The PDK used here is IHP SG13G2 with a modified .lib file: the timing, capacitance and power values were changed, while the .lef, .gds and wire RC files are unchanged. All results below are for the modified .lib, and differ from what the original PDK gives.

### config.mk
export PLATFORM = ihp-sg13g2
export DESIGN_NAME = binary_mul_share_arb
export DESIGN_NICKNAME = d
export VERILOG_FILES = /design/src/rtl/binary_mul_share_arb.sv
export SDC_FILE = /design/constraint.sdc
export NUM_CORES = 1
export LEC_CHECK = 0
export ABC_AREA = 1
export BUFFER_PORTS_ARGS = -buffer_cell sg13g2_buf_2
export CAP_MARGIN = 10
export CELL_PAD_IN_SITES_DETAIL_PLACEMENT = 1
export CELL_PAD_IN_SITES_GLOBAL_PLACEMENT = 2
export CORE_ASPECT_RATIO = 1.5
export CORE_MARGIN = 30
export CORE_UTILIZATION = 23
export CTS_CLUSTER_DIAMETER = 60
export DETAILED_ROUTE_END_ITERATION = 12
export HOLD_SLACK_MARGIN = 0.05
export LIB_FILES = /design/modified/sg13g2_stdcell_typ_1p20V_25C.lib
export PLACE_DENSITY_LB_ADDON = 0.1
export SLEW_MARGIN = 20
export SYNTH_ARGS = -nofsm -noshare
export SYNTH_HDL_FRONTEND = slang
export SYNTH_SLANG_ARGS = --single-unit
### constraint.sdc
create_clock -name clk -period 1.25 [get_ports clk]
set_input_delay 0.3125 -clock clk [delete_from_list [all_inputs] [get_ports clk]]
set_output_delay 0.3125 -clock clk [all_outputs]
set_load 0.05 [all_outputs]
### src/rtl/binary_mul_share_arb.sv
// Round-robin front end that time-shares one pipelined signed multiplier among
// NUM_REQ clients and steers each product back to its owner via a tag pipeline.
module binary_mul_share_arb #(
    parameter int unsigned NUM_REQ = 4,
    parameter int unsigned WIDTH   = 7,
    parameter int unsigned MUL_LAT = 1
) (
    input  logic                       clk,
    input  logic                       rst_n,
    input  logic [NUM_REQ-1:0]         req_valid,
    output logic [NUM_REQ-1:0]         req_ready,
    input  logic [NUM_REQ*WIDTH-1:0]   req_a,
    input  logic [NUM_REQ*WIDTH-1:0]   req_b,
    output logic [WIDTH-1:0]           mul_a,
    output logic [WIDTH-1:0]           mul_b,
    output logic                       mul_en,
    input  logic [2*WIDTH-2:0]         mul_p,
    output logic [NUM_REQ-1:0]         resp_valid,
    output logic [2*WIDTH-2:0]         resp_p,
    output logic                       busy,
    output logic [15:0]                issue_cnt
);

    localparam int unsigned IDW = $clog2(NUM_REQ);
    localparam int unsigned CW  = IDW + 1;

    typedef struct packed {
        logic           vld;
        logic [IDW-1:0] id;
    } tag_t;

    logic [IDW-1:0] ptr_q, ptr_d;
    logic [15:0]    issue_cnt_q, issue_cnt_d;
    logic           mul_en_q, mul_en_d;
    tag_t           tag_q [MUL_LAT];
    tag_t           tag_d [MUL_LAT];

    logic           found;
    logic [IDW-1:0] gnt_idx;
    logic [CW-1:0]  cand;

    // First valid requester at or after the pointer; no grants until mul_en is up,
    // which also keeps every handshake output quiet while in reset.
    always_comb begin
        found   = 1'b0;
        gnt_idx = '0;
        cand    = '0;
        for (int unsigned k = 0; k < NUM_REQ; k++) begin
            cand = {1'b0, ptr_q} + CW'(k);
            if (cand >= CW'(NUM_REQ)) begin
                cand = cand - CW'(NUM_REQ);
            end
            if (mul_en_q && !found && req_valid[cand[IDW-1:0]]) begin
                found   = 1'b1;
                gnt_idx = cand[IDW-1:0];
            end
        end
    end

    // Grant strobe and operand mux toward the multiplier.
    always_comb begin
        req_ready = '0;
        mul_a     = '0;
        mul_b     = '0;
        if (found) begin
            req_ready[gnt_idx] = 1'b1;
            mul_a = req_a[32'(gnt_idx)*WIDTH +: WIDTH];
            mul_b = req_b[32'(gnt_idx)*WIDTH +: WIDTH];
        end
    end

    // Next-state: pointer advance, issue counter, tag shift register.
    always_comb begin
        ptr_d       = ptr_q;
        issue_cnt_d = issue_cnt_q;
        mul_en_d    = 1'b1;
        for (int unsigned s = 0; s < MUL_LAT; s++) begin
            tag_d[s] = '0;
        end
        if (found) begin
            ptr_d       = (gnt_idx == IDW'(NUM_REQ - 1)) ? '0 : gnt_idx + IDW'(1);
            issue_cnt_d = issue_cnt_q + 16'd1;
        end
        tag_d[0].vld = found;
        tag_d[0].id  = gnt_idx;
        for (int unsigned s = 1; s < MUL_LAT; s++) begin
            tag_d[s] = tag_q[s-1];
        end
    end

    always_ff @(posedge clk or negedge rst_n) begin
        if (!rst_n) begin
            ptr_q       <= '0;
            issue_cnt_q <= '0;
            mul_en_q    <= 1'b0;
            for (int unsigned s = 0; s < MUL_LAT; s++) begin
                tag_q[s] <= '0;
            end
        end else begin
            ptr_q       <= ptr_d;
            issue_cnt_q <= issue_cnt_d;
            mul_en_q    <= mul_en_d;
            for (int unsigned s = 0; s < MUL_LAT; s++) begin
                tag_q[s] <= tag_d[s];
            end
        end
    end

    // Response decode straight from the last tag stage; product is a pass-through.
    always_comb begin
        resp_valid = '0;
        if (tag_q[MUL_LAT-1].vld) begin
            resp_valid[tag_q[MUL_LAT-1].id] = 1'b1;
        end
        busy = 1'b0;
        for (int unsigned s = 0; s < MUL_LAT; s++) begin
            busy = busy | tag_q[s].vld;
        end
    end

    assign resp_p    = mul_p;
    assign mul_en    = mul_en_q;
    assign issue_cnt = issue_cnt_q;

endmodule

### ihp-sg13g2_excerpts/config.mk
# Some lines of ihp-sg13g2/config.mk
# A value set with ?= is a default, which the design's own settings replace.
export DONT_USE_CELLS += \
sg13g2_lgcp_1 \
sg13g2_sighold \
sg13g2_slgcp_1 \
sg13g2_dfrbp_2
export MIN_ROUTING_LAYER    ?= Metal2
export MAX_ROUTING_LAYER    ?= Metal5
### ihp-sg13g2_excerpts/tech.lef
# Some lines of ihp-sg13g2/lef/sg13g2_tech.lef
LAYER Metal2
  TYPE ROUTING ;
  DIRECTION VERTICAL ;
  PITCH 0.48 ;
  WIDTH 0.20 ;
END Metal2
LAYER Metal3
  TYPE ROUTING ;
  DIRECTION HORIZONTAL ;
  PITCH 0.42 ;
  WIDTH 0.20 ;
END Metal3
LAYER Metal4
  TYPE ROUTING ;
  DIRECTION VERTICAL ;
  PITCH 0.48 ;
  WIDTH 0.20 ;
END Metal4
LAYER Metal5
  TYPE ROUTING ;
  DIRECTION HORIZONTAL ;
  PITCH 0.42 ;
  WIDTH 0.20 ;
END Metal5
# Some lines of ihp-sg13g2/lef/sg13g2_stdcell.lef
SITE CoreSite
  CLASS CORE ;
  SIZE 0.48 BY 3.78 ;
END CoreSite
### ihp-sg13g2_excerpts/setRC.tcl
# Some lines of ihp-sg13g2/setRC.tcl
# kohm/um and pF/um, for estimates until the routed wires are extracted.
set_layer_rc -layer Metal2 -resistance 2.53519E-03 -capacitance 1.69121E-04
set_layer_rc -layer Metal3 -resistance 1.54329E-03 -capacitance 1.82832E-04
set_layer_rc -layer Metal4 -resistance 6.31424E-04 -capacitance 1.66454E-04
set_layer_rc -layer Metal5 -resistance 6.84051E-04 -capacitance 8.57431E-05
set_wire_rc -signal -resistance 2.07259E-03 -capacitance 1.73072E-04
set_wire_rc -clock -resistance 2.48603E-03 -capacitance 1.44812E-04
### ihp-sg13g2_excerpts/modified/cells.lib
/* modified .lib (not the original values) */
/* Excerpt of the modified library that the flow read. It holds, for a selection of cell families,
   the type with the most instances after synthesis (run 1). Some cells of the worst setup path
   after layout (run 1) are included. Some of that path's arcs have their delay table, with only the
   index points near the path's slews and loads. The other tables are samples, cut to their first
   index points. Other cells, attributes and tables are omitted. */
/* /design/modified/sg13g2_stdcell_typ_1p20V_25C.lib (modified) */
library (sg13g2_stdcell_typ_1p20V_25C) {
  delay_model : table_lookup;
  capacitive_load_unit (1,pf);
  leakage_power_unit : "1pW";
  time_unit : "1ns";
  voltage_unit : "1V";
  nom_voltage : 1.2;
  power_lut_template (POWER_7x7ds1) {
    variable_1 : input_transition_time;
    variable_2 : total_output_net_capacitance;
  }
  lu_table_template (TIMING_DELAY_7x7ds1) {
    variable_1 : input_net_transition;
    variable_2 : total_output_net_capacitance;
  }
  power_lut_template (passive_POWER_7x1ds1) {
    variable_1 : input_transition_time;
  }
  cell (sg13g2_a21oi_2) {
    area : 14.5152;
    cell_leakage_power : 338.84;
    pin (Y) {
      direction : "output";
      function : "!((A1*A2)+B1)";
      timing () {
        related_pin : "A1";
        timing_sense : negative_unate;
        timing_type : combinational;
        cell_rise (TIMING_DELAY_7x7ds1) {
          index_1 ("0.0186, 0.0966");
          index_2 ("0.001, 0.0468");
          values ( \
            "0.0371396, 0.155312", \
            "0.0585492, 0.183477" \
          );
        }
      }
    }
    pin (A1) {
      direction : "input";
      capacitance : 0.00435978;
    }
    pin (A2) {
      direction : "input";
      capacitance : 0.00456021;
    }
    pin (B1) {
      direction : "input";
      capacitance : 0.00423008;
    }
  }
  cell (sg13g2_and3_1) {
    area : 12.7008;
    cell_leakage_power : 133.462;
    pin (X) {
      direction : "output";
      function : "(A*B*C)";
      timing () {
        related_pin : "A";
        timing_sense : positive_unate;
        timing_type : combinational;
        cell_rise (TIMING_DELAY_7x7ds1) {
          index_1 ("0.0186, 0.0966");
          index_2 ("0.001, 0.0234, 0.039");
          values ( \
            "0.0638293, 0.117511, 0.148724", \
            "0.086407, 0.140451, 0.171869" \
          );
        }
      }
    }
    pin (A) {
      direction : "input";
      capacitance : 0.00253572;
    }
    pin (B) {
      direction : "input";
      capacitance : 0.00251441;
    }
    pin (C) {
      direction : "input";
      capacitance : 0.00252248;
    }
  }
  cell (sg13g2_buf_1) {
    area : 7.2576;
    cell_leakage_power : 155.547;
    pin (X) {
      direction : "output";
      function : "A";
    }
    pin (A) {
      direction : "input";
      capacitance : 0.00167491;
    }
  }
  cell (sg13g2_buf_8) {
    area : 23.5872;
    pin (X) {
      direction : "output";
      function : "A";
      timing () {
        related_pin : "A";
        timing_sense : positive_unate;
        timing_type : combinational;
        cell_rise (TIMING_DELAY_7x7ds1) {
          index_1 ("0.0186, 0.0966, 0.174");
          index_2 ("0.001, 0.1872");
          values ( \
            "0.0419028, 0.0965332", \
            "0.0702589, 0.125771", \
            "0.088707, 0.145692" \
          );
        }
      }
    }
    pin (A) {
      direction : "input";
      capacitance : 0.00633868;
    }
  }
  cell (sg13g2_dfrbpq_1) {
    area : 48.9888;
    cell_leakage_power : 658.566;
    pin (Q) {
      direction : "output";
      function : "IQ";
    }
    pin (CLK) {
      direction : "input";
      capacitance : 0.00254811;
      internal_power () {
        rise_power (passive_POWER_7x1ds1) {
          index_1 ("0.0186, 0.0966");
          values ( \
            "0.00773276, 0.00746235" \
          );
        }
      }
    }
    pin (D) {
      direction : "input";
      capacitance : 0.00130605;
    }
    pin (RESET_B) {
      direction : "input";
      capacitance : 0.00467973;
    }
    ff (IQ,IQN) {
      clear : "RESET_B'";
      clocked_on : "CLK";
      next_state : "D";
    }
  }
  cell (sg13g2_dfrbpq_2) {
    area : 50.8032;
    pin (Q) {
      direction : "output";
      function : "IQ";
      timing () {
        related_pin : "CLK";
        timing_sense : non_unate;
        timing_type : rising_edge;
        cell_rise (TIMING_DELAY_7x7ds1) {
          index_1 ("0.0186, 0.0966");
          index_2 ("0.001, 0.0468, 0.078");
          values ( \
            "0.16078, 0.229675, 0.271492", \
            "0.196827, 0.265714, 0.307499" \
          );
        }
      }
    }
    pin (CLK) {
      direction : "input";
      capacitance : 0.00255674;
    }
    pin (D) {
      direction : "input";
      capacitance : 0.00130942;
    }
    pin (RESET_B) {
      direction : "input";
      capacitance : 0.00472026;
    }
    ff (IQ,IQN) {
      clear : "RESET_B'";
      clocked_on : "CLK";
      next_state : "D";
    }
  }
  cell (sg13g2_inv_1) {
    area : 5.4432;
    cell_leakage_power : 51.6626;
    pin (Y) {
      direction : "output";
      function : "!(A)";
      internal_power () {
        related_pin : "A";
        rise_power (POWER_7x7ds1) {
          index_1 ("0.0186, 0.0966, 0.174");
          index_2 ("0.001, 0.0234, 0.039");
          values ( \
            "0.00115396, 0.00148392, 0.00147939", \
            "0.00115362, 0.00130025, 0.00135851", \
            "0.00129306, 0.00125791, 0.00129311" \
          );
        }
      }
    }
    pin (A) {
      direction : "input";
      capacitance : 0.0028101;
    }
  }
  cell (sg13g2_inv_2) {
    area : 7.2576;
    pin (Y) {
      direction : "output";
      function : "!(A)";
      timing () {
        related_pin : "A";
        timing_sense : negative_unate;
        timing_type : combinational;
        cell_rise (TIMING_DELAY_7x7ds1) {
          index_1 ("0.0186, 0.0966");
          index_2 ("0.001, 0.0468");
          values ( \
            "0.0189547, 0.0893602", \
            "0.0356833, 0.134319" \
          );
        }
      }
    }
    pin (A) {
      direction : "input";
      capacitance : 0.00556138;
    }
  }
  cell (sg13g2_nand2_1) {
    area : 7.2576;
    cell_leakage_power : 81.2456;
    pin (Y) {
      direction : "output";
      function : "!(A*B)";
      timing () {
        related_pin : "B";
        timing_sense : negative_unate;
        timing_type : combinational;
        cell_rise (TIMING_DELAY_7x7ds1) {
          index_1 ("0.0186, 0.0966");
          index_2 ("0.001, 0.0234");
          values ( \
            "0.0185354, 0.0631659", \
            "0.0365656, 0.0934311" \
          );
        }
      }
      internal_power () {
        related_pin : "B";
        rise_power (POWER_7x7ds1) {
          index_1 ("0.0186, 0.0966");
          index_2 ("0.001, 0.0234");
          values ( \
            "0.00115089, 0.00123794", \
            "0.00106088, 0.00115762" \
          );
        }
      }
    }
    pin (A) {
      direction : "input";
      capacitance : 0.00274163;
    }
    pin (B) {
      direction : "input";
      capacitance : 0.00282921;
    }
  }
  cell (sg13g2_nand3_1) {
    area : 9.072;
    pin (Y) {
      direction : "output";
      function : "!(A*B*C)";
      timing () {
        related_pin : "A";
        timing_sense : negative_unate;
        timing_type : combinational;
        cell_rise (TIMING_DELAY_7x7ds1) {
          index_1 ("0.0186, 0.0966");
          index_2 ("0.001, 0.0234, 0.039");
          values ( \
            "0.017933, 0.062571, 0.0928382", \
            "0.0345059, 0.0926576, 0.123898" \
          );
        }
        cell_fall (TIMING_DELAY_7x7ds1) {
          index_1 ("0.0186, 0.0966, 0.174");
          index_2 ("0.001, 0.0234, 0.039");
          values ( \
            "0.0307507, 0.12617, 0.191314", \
            "0.0485944, 0.151957, 0.217472", \
            "0.0599432, 0.17663, 0.243442" \
          );
        }
      }
    }
    pin (A) {
      direction : "input";
      capacitance : 0.00273578;
    }
    pin (B) {
      direction : "input";
      capacitance : 0.00285902;
    }
    pin (C) {
      direction : "input";
      capacitance : 0.00283021;
    }
  }
  cell (sg13g2_nor2_1) {
    area : 7.2576;
    cell_leakage_power : 129.361;
    pin (Y) {
      direction : "output";
      function : "!(A+B)";
      timing () {
        related_pin : "A";
        timing_sense : negative_unate;
        timing_type : combinational;
        cell_rise (TIMING_DELAY_7x7ds1) {
          index_1 ("0.0186, 0.0966, 0.174");
          index_2 ("0.001, 0.0234, 0.039");
          values ( \
            "0.0436258, 0.179834, 0.273204", \
            "0.068235, 0.212202, 0.305886", \
            "0.0816067, 0.240444, 0.335323" \
          );
        }
      }
    }
    pin (A) {
      direction : "input";
      capacitance : 0.00270621;
    }
    pin (B) {
      direction : "input";
      capacitance : 0.00259796;
    }
  }
  cell (sg13g2_o21ai_1) {
    area : 9.072;
    cell_leakage_power : 215.288;
    pin (Y) {
      direction : "output";
      function : "!((A1+A2)*B1)";
      timing () {
        related_pin : "A1";
        timing_sense : negative_unate;
        timing_type : combinational;
        cell_rise (TIMING_DELAY_7x7ds1) {
          index_1 ("0.0186, 0.0966");
          index_2 ("0.001, 0.0234");
          values ( \
            "0.0494627, 0.165484", \
            "0.0705577, 0.189464" \
          );
        }
      }
    }
    pin (A1) {
      direction : "input";
      capacitance : 0.00364127;
    }
    pin (A2) {
      direction : "input";
      capacitance : 0.00360785;
    }
    pin (B1) {
      direction : "input";
      capacitance : 0.0034664;
    }
  }
  cell (sg13g2_tiehi) {
    area : 7.2576;
    cell_leakage_power : 49.3562;
    pin (L_HI) {
      direction : "output";
      function : "1";
    }
  }
  cell (sg13g2_xnor2_1) {
    area : 14.5152;
    cell_leakage_power : 243.459;
    pin (Y) {
      direction : "output";
      function : "!(A^B)";
      timing () {
        related_pin : "A";
        timing_sense : non_unate;
        timing_type : combinational;
        cell_rise (TIMING_DELAY_7x7ds1) {
          index_1 ("0.0186, 0.0966, 0.174");
          index_2 ("0.001, 0.0234");
          values ( \
            "0.0571159, 0.195736", \
            "0.0860347, 0.229512", \
            "0.104, 0.258685" \
          );
        }
      }
    }
    pin (A) {
      direction : "input";
      capacitance : 0.00601532;
    }
    pin (B) {
      direction : "input";
      capacitance : 0.00544449;
    }
  }
}
(results with the modified .lib)
# Yosys cells after proc, flatten, opt, wreduce, memory -nomap -nowiden
# Index checks and enable logic that the tools add are counted.
# word_totals
regBits	22
output_inout_bits	53
# classes
n_addsub	9
n_mux	29
n_eq_ne	1
n_reduce_logical	12
n_shift	2
mul	1
magnitude_cmp	12
# op_table
op	n
$shiftx A28 B6 Y7	2
$lt A2 B3 Y1 const B	6
$mux W2	9
$add A16 B1 Y16 const B	1
$mux W7	2
$mux W1	10
$ge A3 B3 Y1 const B	3
$logic_and A1 B1 Y1	9
$bmux W1 S2	4
$mux W4	2
$sub A2 B1 Y2 const B	4
$add A2 B2 Y3 const B	2
$mul A2 B3 Y5 const B	1
$demux W1 S2	2
$ge A2 B1 Y1 const B	2
$add A2 B1 Y3 const B	1
$ge A2 B3 Y1 const B	1
$logic_not A1 Y1	3
$add A2 B1 Y2 const B	1
$eq A2 B2 Y1 const B	1

# Logic depth before layout (Yosys ltp)
# Gate-level depths: netlist (run 1).
# depth
depth_word	23
depth_mapped	17
depth_no_buf	15

# Least setup slack after synthesis (run 1)
# Ideal clock, no wire load.
# synth_path
kind	input to output
start	in req_valid[3]
end	out mul_a[5]
arrival_time_ns	1.195
path_stages	13
slack_ns	-0.258
path_cell_list	nand2_1 -> nand3_1 -> nand3_1 -> nand3_1 -> inv_2 -> nand3_1 -> buf_2 -> nand2_2 -> buf_8 -> nand3_1 -> nand2_1 -> inv_1 -> a21oi_1
# synth_via
elab_chain_len	19
# synth_lines
element	line	text
start: declaration	10	input logic [NUM_REQ-1:0] req_valid,
$bmux W1 S2	53	if (mul_en_q && !found && req_valid[cand[IDW-1:0]]) begin
$mux W1 (implied by the code)	53	
$logic_and A1 B1 Y1	53	
$mux W1	53	
$logic_not A1 Y1	53	
$logic_and A1 B1 Y1 (2 in a row)	53	
$mux W1	53	
$logic_not A1 Y1	53	
$logic_and A1 B1 Y1 (2 in a row)	53	
$mux W1	53	
$logic_not A1 Y1	53	
$logic_and A1 B1 Y1 (2 in a row)	53	
$mux W2	53	
$mul A2 B3 Y5	67	mul_a = req_a[32'(gnt_idx)*WIDTH +: WIDTH];
$shiftx A28 B6 Y7	67	
$mux W7 *	65	if (found) begin
end: declaration	14	output logic [WIDTH-1:0] mul_a,
# Every way passes the cells marked *; elsewhere a longest branch is shown, timed or not. The select of a mux whose other input is x is not followed.

# Final worst setup path (run 1)
# layout_path
start	reg ptr_q[0]
end	out mul_a[0]
# layout_via
elab_chain_len	21
# layout_lines
element	line	text
start: declaration	32	logic [IDW-1:0] ptr_q, ptr_d;
start signal: assignment	100	ptr_q <= ptr_d;
$ge A2 B3 Y1 / $sub A2 B1 Y2 (equally long branches)	50, 51	
$mux W2	50	if (cand >= CW'(NUM_REQ)) begin
$bmux W1 S2	53	
$mux W1 (implied by the code)	53	
$logic_and A1 B1 Y1	53	
$mux W1	53	
$logic_not A1 Y1	53	
$logic_and A1 B1 Y1 (2 in a row)	53	
(+2 left out)	--	
$logic_and A1 B1 Y1 (2 in a row)	53	
$mux W1	53	
$logic_not A1 Y1	53	
$logic_and A1 B1 Y1 (2 in a row)	53	
$mux W2	53	
$mul A2 B3 Y5	67	
$shiftx A28 B6 Y7	67	
$mux W7 *	65	
# Marks and branches as above.

# Cells and area after synthesis (run 1), for the excerpt's cell types
# synth_cell_usage
cell	n	area_um2
nand2_1	66	479.0
nand3_1	59	535.2
inv_1	47	255.8
dfrbpq_1	22	1077.8
buf_1	14	101.6
a21oi_2	11	159.7
xnor2_1	10	145.2
buf_8	7	165.1
nor2_1	7	50.8
o21ai_1	3	27.2
inv_2	3	21.8
and3_1	1	12.7
tiehi	1	7.3
other types (13)	62	653.2
total	313	3692.3

# Cell delays on the worst setup path of the routed design (run 1)
# Extracted parasitics: loads include the wires, and delays are computed at the effective capacitance, not at the whole load.
# layout_launch
kind	register to output
launch_clock_arrival_ns	0.0967
# layout_path_arcs
cell	arc	edges	wire_delay_in_ns	input_transition_ns	fanout	load_pF	cell_delay_ns	t_out_ns
dfrbpq_2	CLK->Q	rise->rise	0.0000	0.0191	2	0.0116	0.1768	0.2736
buf_8	A->X	rise->rise	0.0001	0.0359	5	0.0515	0.0628	0.3365
inv_8	A->Y	rise->fall	0.0005	0.0286	7	0.0358	0.0306	0.3676
nand2_2	A->Y	fall->rise	0.0005	0.0221	2	0.0076	0.0216	0.3898
nand3_1	B->Y	rise->fall	0.0000	0.0197	2	0.0071	0.0633	0.4532
nand3_1	A->Y	fall->rise	0.0001	0.0555	4	0.0109	0.0483	0.5015
buf_1	A->X	rise->rise	0.0001	0.0448	1	0.0035	0.0512	0.5529
nand3_1	A->Y	rise->fall	0.0000	0.0189	2	0.0114	0.0751	0.6280
inv_2	A->Y	fall->rise	0.0001	0.0797	3	0.0143	0.0589	0.6870
nand2_2	A->Y	rise->fall	0.0003	0.0482	2	0.0094	0.0388	0.7261
a21oi_2	A1->Y	fall->rise	0.0001	0.0315	2	0.0086	0.0604	0.7866
buf_4	A->X	rise->rise	0.0001	0.0538	4	0.0272	0.0831	0.8698
buf_4	A->X	rise->rise	0.0008	0.0327	5	0.0319	0.0775	0.9481
nand3_1	B->Y	rise->fall	0.0007	0.0355	1	0.0036	0.0523	1.0011
nand2_1	B->Y	fall->rise	0.0000	0.0382	1	0.0050	0.0315	1.0326
inv_1	A->Y	rise->fall	0.0000	0.0260	1	0.0087	0.0429	1.0755
a21oi_2	A1->Y	fall->rise	0.0001	0.0351	1	0.0109	0.0675	1.1431
buf_8	A->X	rise->rise	0.0002	0.0649	1	0.0540	0.0738	1.2171
# layout_capture
arrival_time_ns	1.2183
required_ns	0.9375
slack_ns	-0.2808

(results with the modified .lib)
==> impl_metrics.py, run 1 <==
metrics = {
    "logic_synthesis": {
        "syn_nets": 388,
        "synthMuxAreaShare": 0,
        "syn_area_um2": 3690,
        "yosysWarnings": 1,
        "syn_inst": 313,
        "synth_comb_area_leader": "simple AND/OR/NAND/NOR gates",
        "ys_ff_latch": 22,
        "synth-seq-area-share": 0.292,
        "ys_types": 26,
        "synth_compound_area_frac": 0.0727,
        "synthFlopType": "dfrbpq_1",
        "synthXorXnorAreaFrac": 0.0432,
        "syn_area_per_cell_um2": 11.8,
        "yosys.area_share.simple": 0.409,
    },
    "timing": {
        "fin_skew_ns": 0.00148,
        "final-max-slew-violation-count": 0,
        "setup_slack_ns": -0.281,
        "final.period_utilization": 1.22,
        "max_freq_mhz": 653,
        "hold_viol": 0,
        "slew_headroom": 0.939,
        "tightest_slew_ns": 0.153,
        "drv_fanout": 0,
        "setup_viol": 18,
        "post-route-min-period_ns": 1.53,
        "grt_setup_unrepaired": "true",
    },
    "floorplan": {
        "dieArea_um2": 35200,
        "nWellTaps": 0,
        "rows": 40,
        "die_h_um": 215,
        "io_pins": 128,
        "start_util": 0.237,
        "core_um2": 15600,
        "die_w_um": 163,
    },
    "route": {
        "wl_metal4_um": 50,
        "drtAntennaViolNets": 0,
        "dr_wl_metal3_um": 5890,
        "drcViolationCount": 0,
        "firstDrtPassIters": 4,
        "drt-initial-drc-count": 83,
        "num_vias": 2359,
        "drt_wl_total_um": 12900,
        "wl_per_cell_um": 27.3,
        "metal2_length_um": 6970,
        "via_per_inst": 4.99,
    },
    "place": {
        "dp_cells": 452,
        "gp_congestion": 0.563,
        "dp_hpwl_um": 11000,
        "port_buffers": 101,
        "pre_cts_slack_ns": -0.344,
    },
    "clock_network": {
        "clkTransAtPathRegs_ns": 0.02,
        "cts_tree": "built",
        "cts-root-buf": "buf_8",
        "clk_latency_ns": 0.10,
        "clockBufferDepth": 2,
        "cts_sinks": 22,
        "htreeDepth": 2,
        "cts_buffers": 5,
    },
    "grt": {
        "track_usage": 0.0499,
        "grt_pass1_vias": 2723,
        "overflow": 0,
        "antenna_found_initial": 0,
        "grt_max_degree": 9,
        "grt_pass1_wl_um": 19400,
    },
    "critical_path": {
        "regToRegSetupSlack_ns": 0,
        "end_kind": "output port",
        "crit_type": "register to output port",
        "cp-start-kind": "register",
        "rr_startpoint": "ptr_q[0]$_DFFE_PN0P_",
        "worst_ep_required_time_ns": 0.94,
        "cp.arrival_ns": 1.22,
        "r2r_cells": 19,
        "r2r_end": "issue_cnt[15]$_DFFE_PN0P_",
        "path_max_fanout": 7,
    },
    "min_path": {
        "whs_path_depth": 2,
        "hold_path_class": "register to register",
        "hold_start": "issue_cnt[15]$_DFFE_PN0P_",
        "holdPathEnd": "issue_cnt[15]$_DFFE_PN0P_",
    },
    "final_layout": {
        "fin_cells": 473,
        "fill_cells": 1216,
        "syn2layout_area_growth_pct": 54.9,
        "diodes": 0,
        "drive_gt1_frac": 0.493,
        "finalNetCount": 547,
    },
    "outcome": {
        "failed_checks": "negative setup slack",
        "outcome": "complete, but fails checks",
    },
    "flow_run": {
        "maxCapViolations": 0,
    },
}
registers in the layout, indices dropped and copies added (netlist names):
register / count
ptr_q: 2
busy: 1
issue_cnt: 16
mul_en: 1
tag_q: 2
how the worst max path moves through the flow:
stage                                    start        to  slack (ns)  depth (start not counted)
final                     ptr_q[0]$_DFFE_PN0P_  mul_a[0]       -0.28                         17
after CTS                 ptr_q[0]$_DFFE_PN0P_  mul_a[3]       -0.29                         16
after global routing      ptr_q[0]$_DFFE_PN0P_  mul_a[5]       -0.40                         16
after detailed placement          req_valid[3]  mul_b[6]       -0.34                         15
after floorplan                   req_valid[2]  mul_a[1]       -0.12                         13
after global placement            req_valid[3]  mul_b[3]       -0.33                         15
critical path: stages (launching register included):
cell and delay, ns:
dfrbpq_2 0.18, buf_8 0.06, inv_8 0.03, nand2_2 0.02
nand3_1 0.06, nand3_1 0.05, buf_1 0.05, nand3_1 0.08
inv_2 0.06, nand2_2 0.04, a21oi_2 0.06, buf_4 0.08
buf_4 0.08, nand3_1 0.05, nand2_1 0.03, inv_1 0.04
a21oi_2 0.07, buf_8 0.07
kinds of logic after synthesis:
logic type	Yosys count
AND/OR/NAND/NOR	174
AO/OA/AOI/OAI	23
other	1
flip-flops	22
XOR/XNOR	11
buffers and inverters	82
Yosys cell counts, types with 3 or more instances:
master,n,area (um^2)
a21oi_1,9,81.6
a21oi_2,11,160
buf_1,14,102
buf_2,8,72.6
buf_8,7,165
dfrbpq_1,22,1080
inv_1,47,256
inv_2,3,21.8
nand2_1,66,479
nand2_2,8,87.1
nand2b_1,4,36.3
nand3_1,59,535
nand4_1,18,196
nor2_1,7,50.8
nor2_2,4,43.5
nor2b_1,3,27.2
o21ai_1,3,27.2
xnor2_1,10,145
per-stage QoR:
stage	TNS, ns	cell area (um^2)	hold WS, ns	util
floorplan	-1.81	3800	0.309	-
global placement	-5.84	4850	0.261	0.311
detailed placement	-6.21	4850	0.263	0.311
CTS	-4.74	5600	0.269	0.359
global route	-7.26	5720	0.286	0.367
finish	-4.31	5720	0.267	0.367
cells in the final DEF, fill, tap and decap left out:
cell and count:
a21oi_1 1, nor2_2 7, and2_1 1, nor2b_2 2, nand2_2 29, nand4_1 18
buf_4 8, nor3_2 1, buf_8 35, xor2_1 1, nand2_1 45, xnor2_1 10
inv_2 27, nor2b_1 1, a21oi_2 19, inv_4 1, inv_8 2, o21ai_1 3
buf_2 99, nand3_1 59, dfrbpq_1 19, nand2b_1 4, dfrbpq_2 3, nor3_1 2
and3_1 1, inv_1 22, nor2_1 4, tiehi 1, buf_1 48
metal layers:
metal	up-vias	share of wire	track usage
Metal3	10	0.46	0.0826
Metal2	1020	0.54	0.121
Metal1	1329	-	-
Metal4	0	0.0039	0.000516
Metal5	-	0	0
what timing repair did:
action,4_1_cts,5_1_grt
pin swaps,24,22
setup endpoints to repair,27,29
gates resized for setup,84,40
setup buffers,13,4
hold buffers,0,0
layout make-up:
| class | instances | area [um^2] | share of cell area |
|---|---|---|---|
| clock buffers | 8 | 154 | 0.0270 |
| flip-flops and latches | 22 | 1080 | 0.189 |
| multi-input cells | 208 | 2080 | 0.363 |
| inverters | 52 | 363 | 0.0635 |
| tie cells | 1 | 7.26 | 0.00127 |
| repair buffers | 182 | 2030 | 0.356 |
Power of run 1 is left out: the tool's default activity adds up to more than one toggle a clock period on the data nets, which glitch-free logic cannot reach.
==> run 2, diff against run 1 <==
--- a/config.mk
+++ b/config.mk
@@ -8,3 +8,3 @@
 export ABC_AREA = 1
-export BUFFER_PORTS_ARGS = -buffer_cell sg13g2_buf_2
+export BUFFER_PORTS_ARGS = -buffer_cell sg13g2_buf_1
 export CAP_MARGIN = 10
==> constraint.sdc (replaced) <==
create_clock -name clk -period 1.25 [get_ports clk]
set_input_delay 0.25 -clock clk [delete_from_list [all_inputs] [get_ports clk]]
set_output_delay 0.25 -clock clk [all_outputs]
set_load 0.05 [all_outputs]
(results with the modified .lib)
==> impl_metrics.py, run 2 (same netlist as run 1, synthesis figures left out) <==
metrics = {
    "timing": {
        "setup_slack_ns": -0.202,
        "slew_headroom": 0.926,
        "post-route-min-period_ns": 1.45,
        "final-max-slew-violation-count": 0,
        "tightest_slew_ns": 0.187,
        "hold_viol": 0,
        "max_freq_mhz": 689,
        "setup_viol": 19,
        "fin_skew_ns": 0.00134,
        "drv_fanout": 0,
        "final.period_utilization": 1.16,
        "grt_setup_unrepaired": "true",
    },
    "route": {
        "drt_wl_total_um": 12800,
        "wl_per_cell_um": 26.9,
        "drtAntennaViolNets": 0,
        "wl_metal4_um": 78,
        "via_per_inst": 5.03,
        "firstDrtPassIters": 4,
        "metal2_length_um": 6880,
        "dr_wl_metal3_um": 5800,
        "drcViolationCount": 0,
        "num_vias": 2385,
        "drt-initial-drc-count": 89,
    },
    "floorplan": {
        "die_h_um": 215,
        "io_pins": 128,
        "rows": 40,
        "die_w_um": 163,
        "dieArea_um2": 35200,
        "core_um2": 15600,
        "nWellTaps": 0,
        "start_util": 0.237,
    },
    "place": {
        "dp_hpwl_um": 11000,
        "port_buffers": 101,
        "gp_congestion": 0.563,
    },
    "final_layout": {
        "layout_common_cells": "buf_1 (128), nand3_1 (59), nand2_1 (53), buf_8 (36), inv_1 (26)",
        "finalNetCount": 548,
        "fin_util": 0.357,
        "diodes": 0,
        "fill_cells": 1219,
        "drive_gt1_frac": 0.291,
        "largest_reg_flops": 16,
        "syn2layout_area_growth_pct": 50.8,
        "layout_commonest_cell": "buf_1",
    },
    "outcome": {
        "failed_checks": "negative setup slack",
        "outcome": "complete, but fails checks",
    },
    "grt": {
        "grt_pass1_vias": 2668,
        "grt_pass1_wl_um": 18900,
        "track_usage": 0.0492,
        "antenna_found_initial": 0,
        "grt_max_degree": 9,
        "overflow": 0,
    },
    "critical_path": {
        "rr_startpoint": "ptr_q[0]$_DFFE_PN0P_",
        "cp-start-kind": "register",
        "r2r_cells": 19,
        "regToRegSetupSlack_ns": -0.03,
        "r2r_end": "ptr_q[1]$_DFFE_PN0P_",
        "path_max_fanout": 8,
        "end_kind": "output port",
        "worst_ep_required_time_ns": 1.00,
        "crit_type": "register to output port",
        "cp.arrival_ns": 1.20,
    },
    "clock_network": {
        "clkTransAtPathRegs_ns": 0.02,
        "ctsHoldBuffers": 0,
        "cts-root-buf": "buf_8",
        "cts_tree": "built",
        "cts_sinks": 22,
        "clockBufferDepth": 2,
        "cts_buffers": 5,
        "htreeDepth": 2,
        "clk_latency_ns": 0.10,
    },
    "min_path": {
        "whs_path_depth": 2,
        "hold_start": "issue_cnt[15]$_DFFE_PN0P_",
        "hold_path_class": "register to register",
        "holdPathEnd": "issue_cnt[15]$_DFFE_PN0P_",
    },
    "flow_run": {
        "maxCapViolations": 0,
    },
}
-- run 2: cell types whose count changed in the layout (fill, tap and decap cells not counted), sizes merged --
cell and delta:
buf +1
-- run 2: worst max-delay path, cell delays in order (launching register included) --
cell	delay, ns
dfrbpq_2	0.17
buf_8	0.06
buf_1	0.05
nand2_1	0.04
nand2_2	0.03
nand2_2	0.03
nand2_1	0.02
nand2_1	0.04
nand3_1	0.05
buf_1	0.05
buf_1	0.04
nand2b_1	0.04
nand2_1	0.04
nor2_2	0.07
buf_4	0.09
nand3_1	0.05
nand2_1	0.04
inv_2	0.03
a21oi_2	0.07
buf_8	0.08
-- run 2: layout make-up --
| type | count | area (um^2) | share of cell area |
|---|---|---|---|
| Tie cell | 1 | 7.26 | 0.00130 |
| Timing Repair Buffer | 183 | 1940 | 0.348 |
| Inverter | 52 | 356 | 0.0639 |
| Sequential cell | 22 | 1080 | 0.195 |
| Clock buffer | 8 | 154 | 0.0277 |
| Multi-Input combinational cell | 208 | 2030 | 0.365 |
-- run 2: per-stage QoR --
step	hold WS (ns)	instances	worst slack, ns	instance area [um^2]	setup TNS, ns
floorplan	0.310	313	-0.00657	3780	-0.0777
global route	0.276	474	-0.309	5570	-5.80
CTS	0.264	471	-0.208	5350	-3.42
detailed placement	0.259	452	-0.209	4690	-2.94
global placement	0.253	452	-0.184	4690	-2.61
finish	0.260	474	-0.202	5570	-3.09
-- run 2: routing by layer --
layer   track usage  part of all wire
Metal4     0.000387            0.0061
Metal2        0.123              0.54
Metal3       0.0783              0.45
Metal5            0                 0
-- run 2: worst max-delay path by stage --
stage                              start       end  slack, ns  depth (start not counted)
CTS                 ptr_q[1]$_DFFE_PN0P_  mul_b[4]      -0.21                         14
floorplan           ptr_q[0]$_DFFE_PN0P_  mul_a[5]     -0.007                         17
finish              ptr_q[0]$_DFFE_PN0P_  mul_a[3]      -0.20                         19
global route        ptr_q[0]$_DFFE_PN0P_  mul_a[3]      -0.31                         19
detailed placement          req_valid[1]  mul_a[2]      -0.21                         14
global placement            req_valid[1]  mul_a[2]      -0.18                         14
-- run 2: repair_timing --
item / CTS / global route
setup endpoints to repair: 22 / 29
pin swaps: 29 / 31
setup buffers: 11 / 10
gates resized for setup: 70 / 43
Power of run 2 is left out for the same reason.
==> run 3, diff against run 2 <==
- PLACE_DENSITY: default -> 0.84
- PLACE_DENSITY_LB_ADDON: 0.1 -> default
(results with the modified .lib)
==> impl_metrics.py, run 3 (same netlist as run 1, synthesis figures left out) <==
metrics = {
    "outcome": {
        "outcome": "complete, but fails checks",
        "failed_checks": "negative setup slack",
    },
    "clock_network": {
        "htreeDepth": 2,
        "cts_tree": "built",
        "clkTransAtPathRegs_ns": 0.02,
        "clk_latency_ns": 0.10,
        "cts_sinks": 22,
        "cts-root-buf": "buf_8",
        "cts_buffers": 5,
        "clockBufferDepth": 2,
        "ctsHoldBuffers": 0,
    },
    "timing": {
        "setup_viol": 20,
        "slew_headroom": 0.926,
        "final.period_utilization": 1.26,
        "tightest_slew_ns": 0.185,
        "fin_skew_ns": 0.000761,
        "max_freq_mhz": 637,
        "drv_fanout": 0,
        "hold_viol": 0,
        "final-max-slew-violation-count": 0,
        "setup_slack_ns": -0.321,
        "setup_tns_ns": -4.31,
        "grt_setup_unrepaired": "true",
        "post-route-min-period_ns": 1.57,
    },
    "critical_path": {
        "rr_startpoint": "ptr_q[0]$_DFFE_PN0P_",
        "regToRegSetupSlack_ns": -0.32,
        "r2r_cells": 27,
        "path_max_fanout": 8,
        "r2r_end": "ptr_q[0]$_DFFE_PN0P_",
        "end_kind": "register",
        "crit_type": "register to register",
        "worst_ep_required_time_ns": 1.23,
        "cp-start-kind": "register",
        "cp.arrival_ns": 1.55,
    },
    "place": {
        "port_buffers": 101,
        "pre_cts_slack_ns": -0.214,
        "dp_hpwl_um": 10900,
        "gp_congestion": 0.574,
    },
    "final_layout": {
        "syn2layout_area_growth_pct": 57.3,
        "fin_util": 0.372,
        "finalNetCount": 572,
        "fill_cells": 1219,
        "layout_commonest_cell": "buf_1",
        "drive_gt1_frac": 0.276,
        "layout_common_cells": "buf_1 (153), nand3_1 (59), nand2_1 (53), buf_8 (39), inv_1 (26)",
        "largest_reg_flops": 16,
        "diodes": 0,
    },
    "flow_run": {
        "maxCapViolations": 0,
    },
    "min_path": {
        "hold_path_class": "register to register",
        "holdPathEnd": "issue_cnt[15]$_DFFE_PN0P_",
        "whs_path_depth": 2,
        "hold_start": "issue_cnt[15]$_DFFE_PN0P_",
    },
    "floorplan": {
        "core_um2": 15600,
        "nWellTaps": 0,
        "die_w_um": 163,
        "die_h_um": 215,
        "start_util": 0.237,
        "rows": 40,
        "io_pins": 128,
        "dieArea_um2": 35200,
    },
    "grt": {
        "overflow": 0,
        "track_usage": 0.0497,
        "grt_pass1_wl_um": 19400,
        "grt_pass1_vias": 2742,
        "grt_max_degree": 9,
        "antenna_found_initial": 0,
    },
    "route": {
        "drt_wl_total_um": 13600,
        "via_per_inst": 5.08,
        "firstDrtPassIters": 4,
        "drtAntennaViolNets": 0,
        "drt-initial-drc-count": 113,
        "drcViolationCount": 0,
        "wl_per_cell_um": 27.3,
        "num_vias": 2523,
    },
}
-- run 3: cell types whose count changed in the layout (fill, tap and decap cells not counted), sizes merged --
cell / change
buf: +23
-- run 3: per-stage QoR --
step	instances	hold WS, ns	area, um^2
after floorplan	313	0.310	3780
after CTS	471	0.282	5460
after global placement	448	0.253	4660
after global routing	497	0.300	5810
after detailed placement	448	0.277	4660
final	497	0.277	5810
-- run 3: worst max path at each step --
| stage | from | end | slack (ns) | depth (start not counted) |
|---|---|---|---|---|
| finish | ptr_q[0]$_DFFE_PN0P_ | ptr_q[0]$_DFFE_PN0P_ | -0.32 | 27 |
| global route | ptr_q[0]$_DFFE_PN0P_ | ptr_q[0]$_DFFE_PN0P_ | -0.42 | 27 |
| CTS | ptr_q[1]$_DFFE_PN0P_ | mul_a[4] | -0.21 | 15 |
| detailed placement | ptr_q[1]$_DFFE_PN0P_ | mul_a[4] | -0.21 | 18 |
| global placement | req_valid[1] | mul_b[4] | -0.18 | 15 |
| floorplan | ptr_q[0]$_DFFE_PN0P_ | mul_a[5] | -0.007 | 17 |
-- run 3: critical path: stages, from the launching register on --
cell and delay (ns):
dfrbpq_1 0.17, buf_8 0.07, inv_8 0.03, buf_1 0.04
buf_1 0.05, buf_1 0.06, buf_1 0.05, buf_1 0.05
buf_1 0.04, buf_1 0.04, buf_1 0.04, buf_1 0.05
buf_1 0.04, buf_1 0.04, buf_1 0.04, buf_1 0.04
buf_1 0.04, buf_1 0.04, buf_1 0.05, buf_1 0.06
buf_1 0.05, buf_1 0.04, buf_1 0.05, buf_1 0.05
buf_1 0.04, buf_1 0.05, buf_1 0.05, o21ai_1 0.06
-- run 3: final cells by class --
type / instances / area (um^2) / area share
repair buffers: 207 / 2180 / 0.375
multi-input cells: 208 / 2040 / 0.351
flip-flops and latches: 22 / 1080 / 0.186
inverters: 52 / 356 / 0.0612
clock buffers: 7 / 147 / 0.0253
tie cells: 1 / 7.26 / 0.00125
-- run 3: timing repair --
item                                    CTS  global route
pin swaps                                38            18
gates resized for setup                  88            28
endpoints found under the setup margin   24            26
setup buffers                            17            29
-- run 3: layer usage --
layer   global-route usage  wire [um]  vias to the layer above
Metal5                   0          0                        -
Metal4            0.000258        168                        0
Metal3              0.0781       5950                       24
Metal2               0.126       7460                     1121
Metal1                   -          -                     1378
Power of run 3 is left out for the same reason.
